===== src/rtl/ram_port_arbiter_pkg.sv =====
// Shared definitions for the two-port RAM arbiter.
//   - State encoding localparams and the FSM state enum.
//   - cnt_w(): width of a burst beat counter able to hold 0..max_burst.
package ram_port_arbiter_pkg;

  localparam logic [1:0] IDLE = 2'd0;
  localparam logic [1:0] OWN0 = 2'd1;
  localparam logic [1:0] OWN1 = 2'd2;

  typedef enum logic [1:0] {
    ST_IDLE = IDLE,
    ST_OWN0 = OWN0,
    ST_OWN1 = OWN1
  } state_e;

  function automatic int cnt_w(input int max_burst);
    return $clog2(max_burst + 1);
  endfunction

endpackage


===== src/rtl/ram_port_arbiter_rr_pick2.sv =====
// rr_pick2: combinational two-way round-robin pick.
//   vld_i    : request valid bits, one per port
//   rr_ptr_i : preferred port when both are valid
//   gnt_o    : one-hot grant (all zero when nothing is valid)
module rr_pick2 (
  input  logic [1:0] vld_i,
  input  logic       rr_ptr_i,
  output logic [1:0] gnt_o
);

  always_comb begin
    gnt_o = vld_i;
    if (vld_i == 2'b11) gnt_o = rr_ptr_i ? 2'b10 : 2'b01;
  end

endmodule


===== src/rtl/ram_port_arbiter.sv =====
// ram_port_arbiter: shares one single-port synchronous RAM between two clients
// with round-robin arbitration and burst ownership of up to MAX_BURST beats.
//   clk, rst                 : clock, synchronous active-high reset
//   reqN_valid/we/last/addr/wdata, reqN_ready : client N beat handshake
//   rspN_valid, rspN_rdata   : read response for client N (1 cycle after accept)
//   ram_we, ram_addr, ram_din: RAM drive (sampled at the accept edge)
//   ram_dout                 : RAM registered read data
module ram_port_arbiter
  import ram_port_arbiter_pkg::*;
#(
  parameter int DATA_WIDTH = 8,
  parameter int ADDR_WIDTH = 4,
  parameter int MAX_BURST  = 4
) (
  input  logic                  clk,
  input  logic                  rst,
  input  logic                  req0_valid,
  input  logic                  req0_we,
  input  logic                  req0_last,
  input  logic [ADDR_WIDTH-1:0] req0_addr,
  input  logic [DATA_WIDTH-1:0] req0_wdata,
  output logic                  req0_ready,
  input  logic                  req1_valid,
  input  logic                  req1_we,
  input  logic                  req1_last,
  input  logic [ADDR_WIDTH-1:0] req1_addr,
  input  logic [DATA_WIDTH-1:0] req1_wdata,
  output logic                  req1_ready,
  output logic                  rsp0_valid,
  output logic [DATA_WIDTH-1:0] rsp0_rdata,
  output logic                  rsp1_valid,
  output logic [DATA_WIDTH-1:0] rsp1_rdata,
  output logic                  ram_we,
  output logic [ADDR_WIDTH-1:0] ram_addr,
  output logic [DATA_WIDTH-1:0] ram_din,
  input  logic [DATA_WIDTH-1:0] ram_dout
);

  localparam int            CW      = cnt_w(MAX_BURST);
  localparam logic [CW-1:0] CNT_MAX = CW'(MAX_BURST);

  state_e        state_q, state_d;
  logic          rr_ptr_q, rr_ptr_d;
  logic [CW-1:0] cnt_q, cnt_d, cnt_inc;
  logic [1:0]    rsp_sel_q, rsp_sel_d;

  logic [1:0] vld, pick, gnt, acc;
  logic       sel_we, sel_last, own;

  assign vld = {req1_valid, req0_valid};

  rr_pick2 u_pick (
    .vld_i    (vld),
    .rr_ptr_i (rr_ptr_q),
    .gnt_o    (pick)
  );

  // The owner keeps the grant even with valid low; that cycle ends the burst.
  always_comb begin
    gnt = pick;
    case (state_q)
      ST_OWN0: gnt = 2'b01;
      ST_OWN1: gnt = 2'b10;
      default: gnt = pick;
    endcase
  end

  assign req0_ready = gnt[0] & ~rst;
  assign req1_ready = gnt[1] & ~rst;
  assign acc        = vld & gnt & {2{~rst}};

  assign ram_addr = gnt[1] ? req1_addr  : req0_addr;
  assign ram_din  = gnt[1] ? req1_wdata : req0_wdata;
  assign sel_we   = gnt[1] ? req1_we    : req0_we;
  assign sel_last = gnt[1] ? req1_last  : req0_last;
  assign ram_we   = (|acc) & sel_we;

  assign own     = (state_q == ST_OWN1);
  assign cnt_inc = cnt_q + 1'b1;

  always_comb begin
    state_d   = state_q;
    rr_ptr_d  = rr_ptr_q;
    cnt_d     = cnt_q;
    rsp_sel_d = acc & ~{req1_we, req0_we};
    case (state_q)
      ST_IDLE: begin
        if (|acc) begin
          if (!sel_last && MAX_BURST > 1) begin
            state_d = acc[1] ? ST_OWN1 : ST_OWN0;
            cnt_d   = CW'(1);
          end else begin
            rr_ptr_d = acc[0];  // single-beat grant: prefer the other port
          end
        end
      end
      ST_OWN0, ST_OWN1: begin
        // One exit path covers both last and counter-full, so a last beat at
        // MAX_BURST-1 flips the pointer only once.
        if (!vld[own] || (|acc && (sel_last || cnt_inc == CNT_MAX))) begin
          state_d  = ST_IDLE;
          cnt_d    = '0;
          rr_ptr_d = ~own;
        end else if (|acc) begin
          cnt_d = cnt_inc;
        end
      end
      default: begin
        state_d = ST_IDLE;
        cnt_d   = '0;
      end
    endcase
  end

  always_ff @(posedge clk) begin
    if (rst) begin
      state_q   <= ST_IDLE;
      rr_ptr_q  <= 1'b0;
      cnt_q     <= '0;
      rsp_sel_q <= 2'b00;
    end else begin
      state_q   <= state_d;
      rr_ptr_q  <= rr_ptr_d;
      cnt_q     <= cnt_d;
      rsp_sel_q <= rsp_sel_d;
    end
  end

  // Gating with rst drops a response that is pending when reset arrives.
  assign rsp0_valid = rsp_sel_q[0] & ~rst;
  assign rsp1_valid = rsp_sel_q[1] & ~rst;
  assign rsp0_rdata = ram_dout;
  assign rsp1_rdata = ram_dout;

endmodule

===== config.mk =====
export PLATFORM = asap7
export DESIGN_NAME = ram_port_arbiter
export DESIGN_NICKNAME = d
export VERILOG_FILES = /design/src/rtl/ram_port_arbiter_pkg.sv /design/src/rtl/ram_port_arbiter_rr_pick2.sv /design/src/rtl/ram_port_arbiter.sv
export SDC_FILE = /design/constraint.sdc
export NUM_CORES = 1
export LEC_CHECK = 0
export BUFFER_PORTS_ARGS = -buffer_cell BUFx2_ASAP7_75t_R
export CAP_MARGIN = 0
export CORE_ASPECT_RATIO = 1.2
export CORE_UTILIZATION = 45
export CORNER = TC
export DETAILED_ROUTE_END_ITERATION = 7
export GPL_TIMING_DRIVEN = 1
export HOLD_SLACK_MARGIN = 5.0
export PLACE_DENSITY = 0.84
export SLEW_MARGIN = 30
export SYNTH_ARGS = -nofsm -noshare
export SYNTH_HDL_FRONTEND = slang
export SYNTH_SLANG_ARGS = --single-unit
export TNS_END_PERCENT = 50

===== constraint.sdc =====
# times in ps, capacitances in fF
create_clock -name clk -period 410 [get_ports clk]
set_input_delay 20.5 -clock clk [delete_from_list [all_inputs] [get_ports clk]]
set_output_delay 20.5 -clock clk [all_outputs]
set_load 5 [all_outputs]

==> qor.yml, run 1 <==
status: "completed"
cts.root.buffer_cell: "BUFx2"
grt_overflow_total: 0
numPortBuffers: 48
worstSkewPairLatency_ps: 37
place_congestion: 0.504
clock_power_share: 0.139
setup_violations: 0
synthAdderAreaFrac: 0
die_h_um: 7.67
grt_max_degree: 18
die_area_um2: 51.6
grt.total_usage: 0.0696
diodes: 0
synthArstFlopShare: 0
wl_per_cell_um: 1.53
via_per_inst: 5.96
yosysMostFrequentCell: "BUFx2"
path_max_fanout: 17
yosys.area.top_type: "DFFHQNx1"
reg2reg_depth: 6
core_um2: 25.4
maxCapViolations: 0
avgSynthCellArea_um2: 0.102
synth-simple-area-share: 0.295
dr.pass1.iters: 2
p_sw_frac: 0.435
tritoncts: "built"
hold_depth: 3
postSynthCellCount: 118
synth_area_um2: 12.1
internal_power_mw: 0.0628
dp_cells: 184
ys_ff_latch: 8
nets: 193
min_period_ps: 363
period_share: 0.886
p_switching_mw: 0.0483
cts_sinks: 8
wl_m4_um: 47
rsz0062_at_grt: "false"
ios: 73
fp-row-count: 20
stdcell_count: 191
cp.required_ps: 390
htreeDepth: 1
drtAntennaViolNets: 0
end_kind: "output port"
grt_pass1_vias: 1145
ir_drop_uv: 2700
startpoint_type: "flip-flop"
pwr-share-comb: 0.589
ys_types: 25
cellLeakagePower_nw: 12.5
slew-limit-headroom: 0.628
clk_path_buf_depth: 2
ys_top_cells_by_count: "21 x BUFx2, 19 x AO21x1, 16 x AND3x1"
clock_skew_ps: 1.77
path_clk_slew_ps: 16
synth_nets: 158
route.vias.total: 1138
area_growth_pct: 28.5
die_x_um: 6.73
numCtsBuffers: 3
ys.flop_type: "DFFHQNx1"
critPathKind: "flip-flop to output port"
first_iter_violations: 10
hold_viol: 0
dr_wl_m3_um: 121
seqPwrFrac: 0.273
synth_comb_area_leader: "compound AO/OA/AOI/OAI gates"
clock.fmax_mhz: 2750
synth_xor_area_frac: 0
min_path_type: "primary input to flip-flop"
power_density_nw_per_um2: 7160
drc_errors: 0
grt_pass1_wl_um: 461
synth_area_leaders: "DFFHQNx1 19%, AO21x1 14%, BUFx2 13%"
place_hpwl_um: 246
cp.arrival_ps: 343
wl_um: 293
slew_violations: 0
yosysTopAreaCellShare: 0.193
wl_m2_um: 86
tns_ps: 0
postCtsResizedCells: 0
tightest_slew_ps: 119
synth-compound-area-share: 0.313
ys_seq_area_frac: 0.193
ys_warn_count: 1
initial_core_util: 0.476
drive_gt1_frac: 0.470
==> stage by stage <==
step / power [mW] / setup slack, ps / area, µm² / hold slack [ps] / utilization
floorplan: 0.0883 / 116 / 12.1 / 17.9 / -
finish: 0.111 / 46.8 / 15.5 / 13.2 / 0.611
CTS: 0.111 / 50.7 / 15.4 / 5.09 / 0.606
global placement: 0.0951 / 98.3 / 15.0 / 35.8 / 0.591
detailed placement: 0.0959 / 93.1 / 15.0 / 36.5 / 0.591
global route: 0.115 / 35.2 / 15.5 / 11.7 / 0.611
==> cells in the final DEF, fill, tap and decap left out <==
| cell type | instances |
|---|---|
| AOI221x1 | 1 |
| OR2x2 | 3 |
| AO22x2 | 1 |
| INVx2 | 1 |
| NAND2x1 | 5 |
| INVx1 | 10 |
| OA211x2 | 3 |
| BUFx3 | 1 |
| NOR2x1 | 4 |
| AND3x1 | 16 |
| AO22x1 | 1 |
| OAI21x1 | 3 |
| INVx4 | 1 |
| AO21x1 | 19 |
| OA21x2 | 2 |
| AOI21x1 | 4 |
| BUFx2 | 55 |
| AND4x1 | 2 |
| DFFHQNx1 | 8 |
| NOR3x1 | 1 |
| AO32x1 | 1 |
| AND2x2 | 4 |
| OR4x1 | 3 |
| OR3x1 | 1 |
| AO221x1 | 1 |
==> state kept, by name (all words and copies together) (netlist names) <==
signal     flops
cnt_q          3
rsp_sel_q      2
state_q        2
rr_ptr_q       1
==> cells by family after synthesis <==
group,Yosys count
and+or+nand+nor,39
buffers and inverters,35
DFF,8
AOI/OAI and AO/OA,36
==> path summary, 6_finish.rpt <==
kind / from / slack [ps] / to
max: state_q[0]$_SDFFE_PP0P_ / 47 / ram_we
min: req1_we / 13 / rsp_sel_q[1]$_SDFF_PP0_
max reg2reg: state_q[0]$_SDFFE_PP0P_ / 101 / state_q[1]$_SDFFE_PP0P_
min reg2reg: cnt_q[2]$_SDFFE_PP0P_ / 61 / cnt_q[2]$_SDFFE_PP0P_
==> cell type report <==
cell class / count / area, µm²
clock buffers: 3 / 0.219
fillers: 152 / 9.86
inverters: 12 / 0.583
multi-input cells: 75 / 7.33
flip-flops and latches: 8 / 2.33
well taps: 40 / 1.17
repair buffers: 53 / 3.88
==> repair_timing <==
action,4_1_cts,5_1_grt
setup buffers,0,0
endpoints found under the hold margin,2,2
hold buffers,2,2
==> worst max-delay path: stages, from the launching register on <==
cell and delay (ps):
DFFHQNx1 78, INVx2 21, NAND2x1 59, AND3x1 48, AND2x2 26, AO21x1 16
OA211x2 27, BUFx2 27
==> routing by layer <==
layer  up-vias  track usage
M1         460            -
M2         534        0.128
M3          87        0.128
M4          54       0.0365
M5           3       0.0531
M6           0      0.00132
M7           -            0
==> power by group through the flow <==
stage | registers [mW] | clock network, mW | logic [mW]
4_1_cts | 0.0302 | 0.0156 | 0.0654
3_3_place_gp | 0.0308 | 0 | 0.0643
5_1_grt | 0.0304 | 0.0169 | 0.0678
6_report | 0.0303 | 0.0154 | 0.0654
2_1_floorplan | 0.0306 | 0 | 0.0577
3_5_place_dp | 0.0310 | 0 | 0.0649
Note: power is estimated with default switching activity, not from simulation.
==> run 2: changes to the inputs <==
--- a/config.mk
+++ b/config.mk
@@ -13,7 +13,7 @@
 export DETAILED_ROUTE_END_ITERATION = 7
 export GPL_TIMING_DRIVEN = 1
 export HOLD_SLACK_MARGIN = 5.0
-export PLACE_DENSITY = 0.84
+export PLACE_DENSITY = 0.87
 export SLEW_MARGIN = 30
 export SYNTH_ARGS = -nofsm -noshare
 export SYNTH_HDL_FRONTEND = slang
==> run 2 against run 1 <==
Effect of this change: sequential power is essentially flat; via count is the same; cell count shrank 1.6%.
==> qor.yml, run 2 (synthesized netlist as in run 1, its figures left out) <==
status: "completed"
place_hpwl_um: 242
placed_area_um2: 15.0
via_per_inst: 6.05
finalPower_mw: 0.111
min_to: "rsp_sel_q[0]$_SDFF_PP0_"
whs_ps: 5.88
grt_pass1_vias: 1064
grt.total_usage: 0.0703
core_um2: 25.4
critPathKind: "flip-flop to output port"
use_m2: 0.144
fillCellCount: 163
maxCapViolations: 0
cp.arrival_ps: 341
tns_ps: 0
ir_drop_uv: 2330
worstReg2RegEnd: "state_q[1]$_SDFFE_PP0P_"
cts_setup_buffers: 0
r2r-start: "state_q[0]$_SDFFE_PP0P_"
numPortBuffers: 48
grt_overflow_total: 0
end_kind: "output port"
initial_core_util: 0.476
cp_slowest_stage_delay_ps: 78
tightest_slew_ps: 119
cts.root.buffer_cell: "BUFx2"
fp-row-count: 20
wl_per_cell_um: 1.53
htreeDepth: 1
seq_area_um2: 2.33
clk_path_buf_depth: 2
cp.required_ps: 390
period_share: 0.882
ios: 73
grt_max_degree: 18
place_congestion: 0.493
path_clk_slew_ps: 16
die_h_um: 7.67
stdcell_count: 188
hold_depth: 3
wl_um: 288
final_core_util: 0.603
worst_slack_ps: 48.4
grt_pass1_wl_um: 464
route.vias.total: 1138
diodes: 0
reg2reg_depth: 6
drtAntennaViolNets: 0
nets: 190
cellLeakagePower_nw: 12.3
rsz0062_at_grt: "false"
area_growth_pct: 26.7
grt_busiest_layer: "M2"
hold_viol: 0
die_area_um2: 51.6
largest_reg_flops: 3
cp_top_family: "simple AND/OR/NAND/NOR gates"
startpoint_type: "flip-flop"
min_period_ps: 362
m3_usage: 0.129
slew_violations: 0
final_cell_area_um2: 15.3
min_path_type: "primary input to flip-flop"
die_x_um: 6.73
reg_top3: "cnt_q (3), rsp_sel_q (2), state_q (2)"
slowest_stage: "DFFHQNx1"
drive_gt1_frac: 0.459
use_m4: 0.0340
preCtsSetupSlack_ps: 91.8
setup_violations: 0
r2r_setup_slack_ps: 99
path_max_fanout: 17
numCtsBuffers: 3
first_iter_violations: 21
final_common_cell: "BUFx2"
cts_sinks: 8
hp-start: "req0_we"
crit_chain: "INVx2, NAND2x1, AND3x1, AND2x2, AO21x1, OA211x2, BUFx2"
worstSkewPairLatency_ps: 38
dr.pass1.iters: 2
drc_errors: 0
dp_cells: 184
mostFrequentLayoutCells: "52 x BUFx2, 19 x AO21x1, 16 x AND3x1"
clock_skew_ps: 1.84
tritoncts: "built"
multi_input_area_um2: 7.33
crit_buf_inv: 2
slew-limit-headroom: 0.628
power_density_nw_per_um2: 7230
top_register: "cnt_q"
clock.fmax_mhz: 2770
## run 2: repair_timing
item	in CTS	in global routing
hold endpoints to repair	1	0
resized for setup	0	0
hold buffers	1	0
## run 2: power by group
group / leakage (nW) / switching [mW] / internal, mW
logic: 10.4 / 0.0370 / 0.0278
registers: 1.78 / 0.00308 / 0.0271
clock network: 0.205 / 0.00799 / 0.00749
total: 12.3 / 0.0481 / 0.0624
## run 2: cell type report
class                           count  share of cell area
Sequential cell                     8               0.153
Timing Repair Buffer               50               0.239
Tap cell                           40              0.0763
Clock buffer                        3              0.0143
Inverter                           12              0.0381
Multi-Input combinational cell     75               0.480
## run 2: per-layer routing
metal	vias to the layer above	wire length, µm	part of all wire
M7	-	0	0
M3	82	118	0.41
M4	24	62	0.22
M2	563	91	0.32
M6	0	1	0.0035
M1	454	-	-
M5	15	14	0.049
## run 2: how the worst max path moves through the flow
| stage | depth (start not counted) | endpoint | from | slack (ps) |
|---|---|---|---|---|
| 2_1_floorplan | 8 | ram_we | state_q[1]$_SDFFE_PP0P_ | 116 |
| 3_3_place_gp | 7 | ram_we | state_q[0]$_SDFFE_PP0P_ | 100 |
| 3_5_place_dp | 7 | ram_we | state_q[0]$_SDFFE_PP0P_ | 92 |
| 4_1_cts | 7 | ram_we | state_q[0]$_SDFFE_PP0P_ | 48 |
| 5_1_grt | 7 | ram_we | state_q[0]$_SDFFE_PP0P_ | 32 |
| 6_report | 7 | ram_we | state_q[0]$_SDFFE_PP0P_ | 48 |
## run 2: tightest hold or removal path: cells and delay by family
family        cells  cell delay [ps]
buf+inv           2               22
simple gates      1               15
==> run 3: changes to the inputs <==
--- a/config.mk
+++ b/config.mk
@@ -5,6 +5,7 @@
 export SDC_FILE = /design/constraint.sdc
 export NUM_CORES = 1
 export LEC_CHECK = 0
+export ABC_AREA = 1
 export BUFFER_PORTS_ARGS = -buffer_cell BUFx2_ASAP7_75t_R
 export CAP_MARGIN = 0
 export CORE_ASPECT_RATIO = 1.2
@@ -13,7 +14,7 @@
 export DETAILED_ROUTE_END_ITERATION = 7
 export GPL_TIMING_DRIVEN = 1
 export HOLD_SLACK_MARGIN = 5.0
-export PLACE_DENSITY = 0.87
+export PLACE_DENSITY = 0.81
 export SLEW_MARGIN = 30
 export SYNTH_ARGS = -nofsm -noshare
 export SYNTH_HDL_FRONTEND = slang
==> run 3 against run 2 <==
Effect of this change: clock power about the same; register-to-register slack got worse by 22 ps; global-route usage about the same; sequential power increased by 11%; non-clock buffer count increased by 1; area after synthesis increased by 30%; flip-flop and latch count unchanged; clock skew decreased by 0.13 ps; combinational power increased by 87%; maximum frequency increased by 3.1%; critical endpoint unchanged; largest cell class unchanged; largest power group unchanged.
==> qor.yml, run 3 <==
drc_errors: 0
nets: 228
synth_area_leaders: "DFFHQNx1 15%, OAI21x1 12%, NOR2x1 11%"
grt_pass1_wl_um: 560
grt_overflow_total: 0
via_per_inst: 5.84
core_um2: 33.2
ys.flop_type: "DFFHQNx1"
hold_viol: 0
slew_violations: 0
largest_reg_flops: 3
die_area_um2: 62.6
end_kind: "output port"
ys_types: 18
ios: 73
route.vias.total: 1355
wl_per_cell_um: 1.48
path_max_fanout: 8
min_path_type: "primary input to flip-flop"
pwr-share-comb: 0.712
synth_area_um2: 15.7
grt_busiest_layer: "M3"
cts.root.buffer_cell: "BUFx2"
numCtsBuffers: 3
htreeDepth: 1
ys_seq_area_frac: 0.149
first_iter_violations: 33
grt_pass1_vias: 1398
ys_top_cells_by_count: "20 x NOR2x1, 19 x BUFx2, 17 x AND2x2"
p_switching_mw: 0.0888
power_density_nw_per_um2: 8660
dr.pass1.iters: 2
ys_warn_count: 1
cellLeakagePower_nw: 15.6
die_h_um: 8.47
tns_ps: 0
p_sw_frac: 0.523
drive_gt1_frac: 0.430
seqPwrFrac: 0.198
avgSynthCellArea_um2: 0.104
r2r_setup_slack_ps: 77
tritoncts: "built"
grt.total_usage: 0.0700
fp-row-count: 23
postCtsResizedCells: 0
period_share: 0.855
yosys.area.top_type: "DFFHQNx1"
tightest_slew_ps: 118
synthArstFlopShare: 0
reg_top3: "cnt_q (3), rsp_sel_q (2), state_q (2)"
use_m2: 0.127
cp.required_ps: 390
whs_ps: 11.0
worstSkewPairLatency_ps: 37
initial_core_util: 0.473
cp.arrival_ps: 330
grt_max_degree: 18
wl_um: 343
place_hpwl_um: 301
slew-limit-headroom: 0.632
top_register: "cnt_q"
critPathKind: "flip-flop to output port"
setup_violations: 0
area_growth_pct: 24.9
synth_nets: 191
diodes: 0
clock.fmax_mhz: 2850
m3_usage: 0.147
drtAntennaViolNets: 0
internal_power_mw: 0.0809
yosysMostFrequentCell: "NOR2x1"
final_common_cell: "BUFx2"
min_period_ps: 351
startpoint_type: "flip-flop"
clk_path_buf_depth: 2
ys_ff_latch: 8
numPortBuffers: 48
place_congestion: 0.508
clock_skew_ps: 1.71
mostFrequentLayoutCells: "53 x BUFx2, 20 x NOR2x1, 17 x AND2x2"
maxCapViolations: 0
final_core_util: 0.590
status: "completed"
use_m4: 0.0252
postSynthCellCount: 151
cts_sinks: 8
yosysTopAreaCellShare: 0.149
die_x_um: 7.39
path_clk_slew_ps: 15
ir_drop_uv: 3920
rsz0062_at_grt: "false"
clock_power_share: 0.089
## run 3: cell types whose count changed in the layout (fill, tap and decap cells not counted), moves of 5 or more
cell and change:
AOI21x1 +10, NAND3x1 +5, AND3x1 -16, AO21x1 -6, AND2x2 +13, NAND2x1 +10
OAI21x1 +13, NOR2x1 +16
## run 3: final timing paths
check | from | endpoint | cells after the start
worst max register to register | state_q[0]$_SDFFE_PP0P_ | cnt_q[1]$_SDFFE_PP0P_ | 10
worst min register to register | cnt_q[1]$_SDFFE_PP0P_ | cnt_q[1]$_SDFFE_PP0P_ | 3
worst min-delay path | req1_we | rsp_sel_q[1]$_SDFF_PP0_ | 3
worst max-delay path | state_q[0]$_SDFFE_PP0P_ | ram_we | 8
## run 3: routing by layer
layer	wire [µm]	vias up	part of all wire
M4	35	61	0.10
M5	42	3	0.12
M7	0	-	0
M3	163	79	0.48
M2	101	669	0.29
M6	0	0	0
M1	-	543	-
## run 3: cell type report
cell class	count	area [µm²]
Fill cell	189	13.6
Multi-Input combinational cell	108	11.2
Timing Repair Buffer	51	3.73
Sequential cell	8	2.33
Tap cell	46	1.34
Inverter	16	0.773
Clock buffer	3	0.219
## run 3: cells by family after synthesis
logic type,synth area share
AND/OR/NAND/NOR,0.360
AO/OA/AOI/OAI,0.334
buffers and inverters,0.138
flip-flops,0.149
XOR/XNOR,0.0204
## run 3: timing repair
| action | in CTS | in global routing |
|---|---|---|
| setup buffers | 0 | 0 |
| setup endpoints to repair | 0 | 0 |
| hold buffers | 2 | 0 |
| endpoints found under the hold margin | 2 | 0 |
## run 3: power groups by stage
stage / Sequential (mW) / Combinational (mW) / Clock [mW]
finish: 0.0336 / 0.121 / 0.0152
global route: 0.0338 / 0.126 / 0.0163
CTS: 0.0336 / 0.121 / 0.0152
detailed placement: 0.0344 / 0.120 / 0
global placement: 0.0344 / 0.119 / 0
floorplan: 0.0340 / 0.106 / 0
## run 3: critical path, cell delays in order, from the launching register on
cell and delay, ps:
DFFHQNx1 71, INVx3 22, NAND2x2 26, INVx2 12, OAI21x1 39, NAND3x1 37, NAND2x1 32, AND2x2 24
BUFx2 27
## run 3: metrics by stage
step / worst slack (ps) / area [µm²] / power [mW] / std cells
after floorplan: 127 / 15.7 / 0.140 / 151
after global placement: 90.0 / 19.2 / 0.154 / 227
after detailed placement: 83.7 / 19.2 / 0.155 / 227
after CTS: 62.1 / 19.6 / 0.170 / 232
after global routing: 49.4 / 19.6 / 0.176 / 232
final: 59.4 / 19.6 / 0.170 / 232
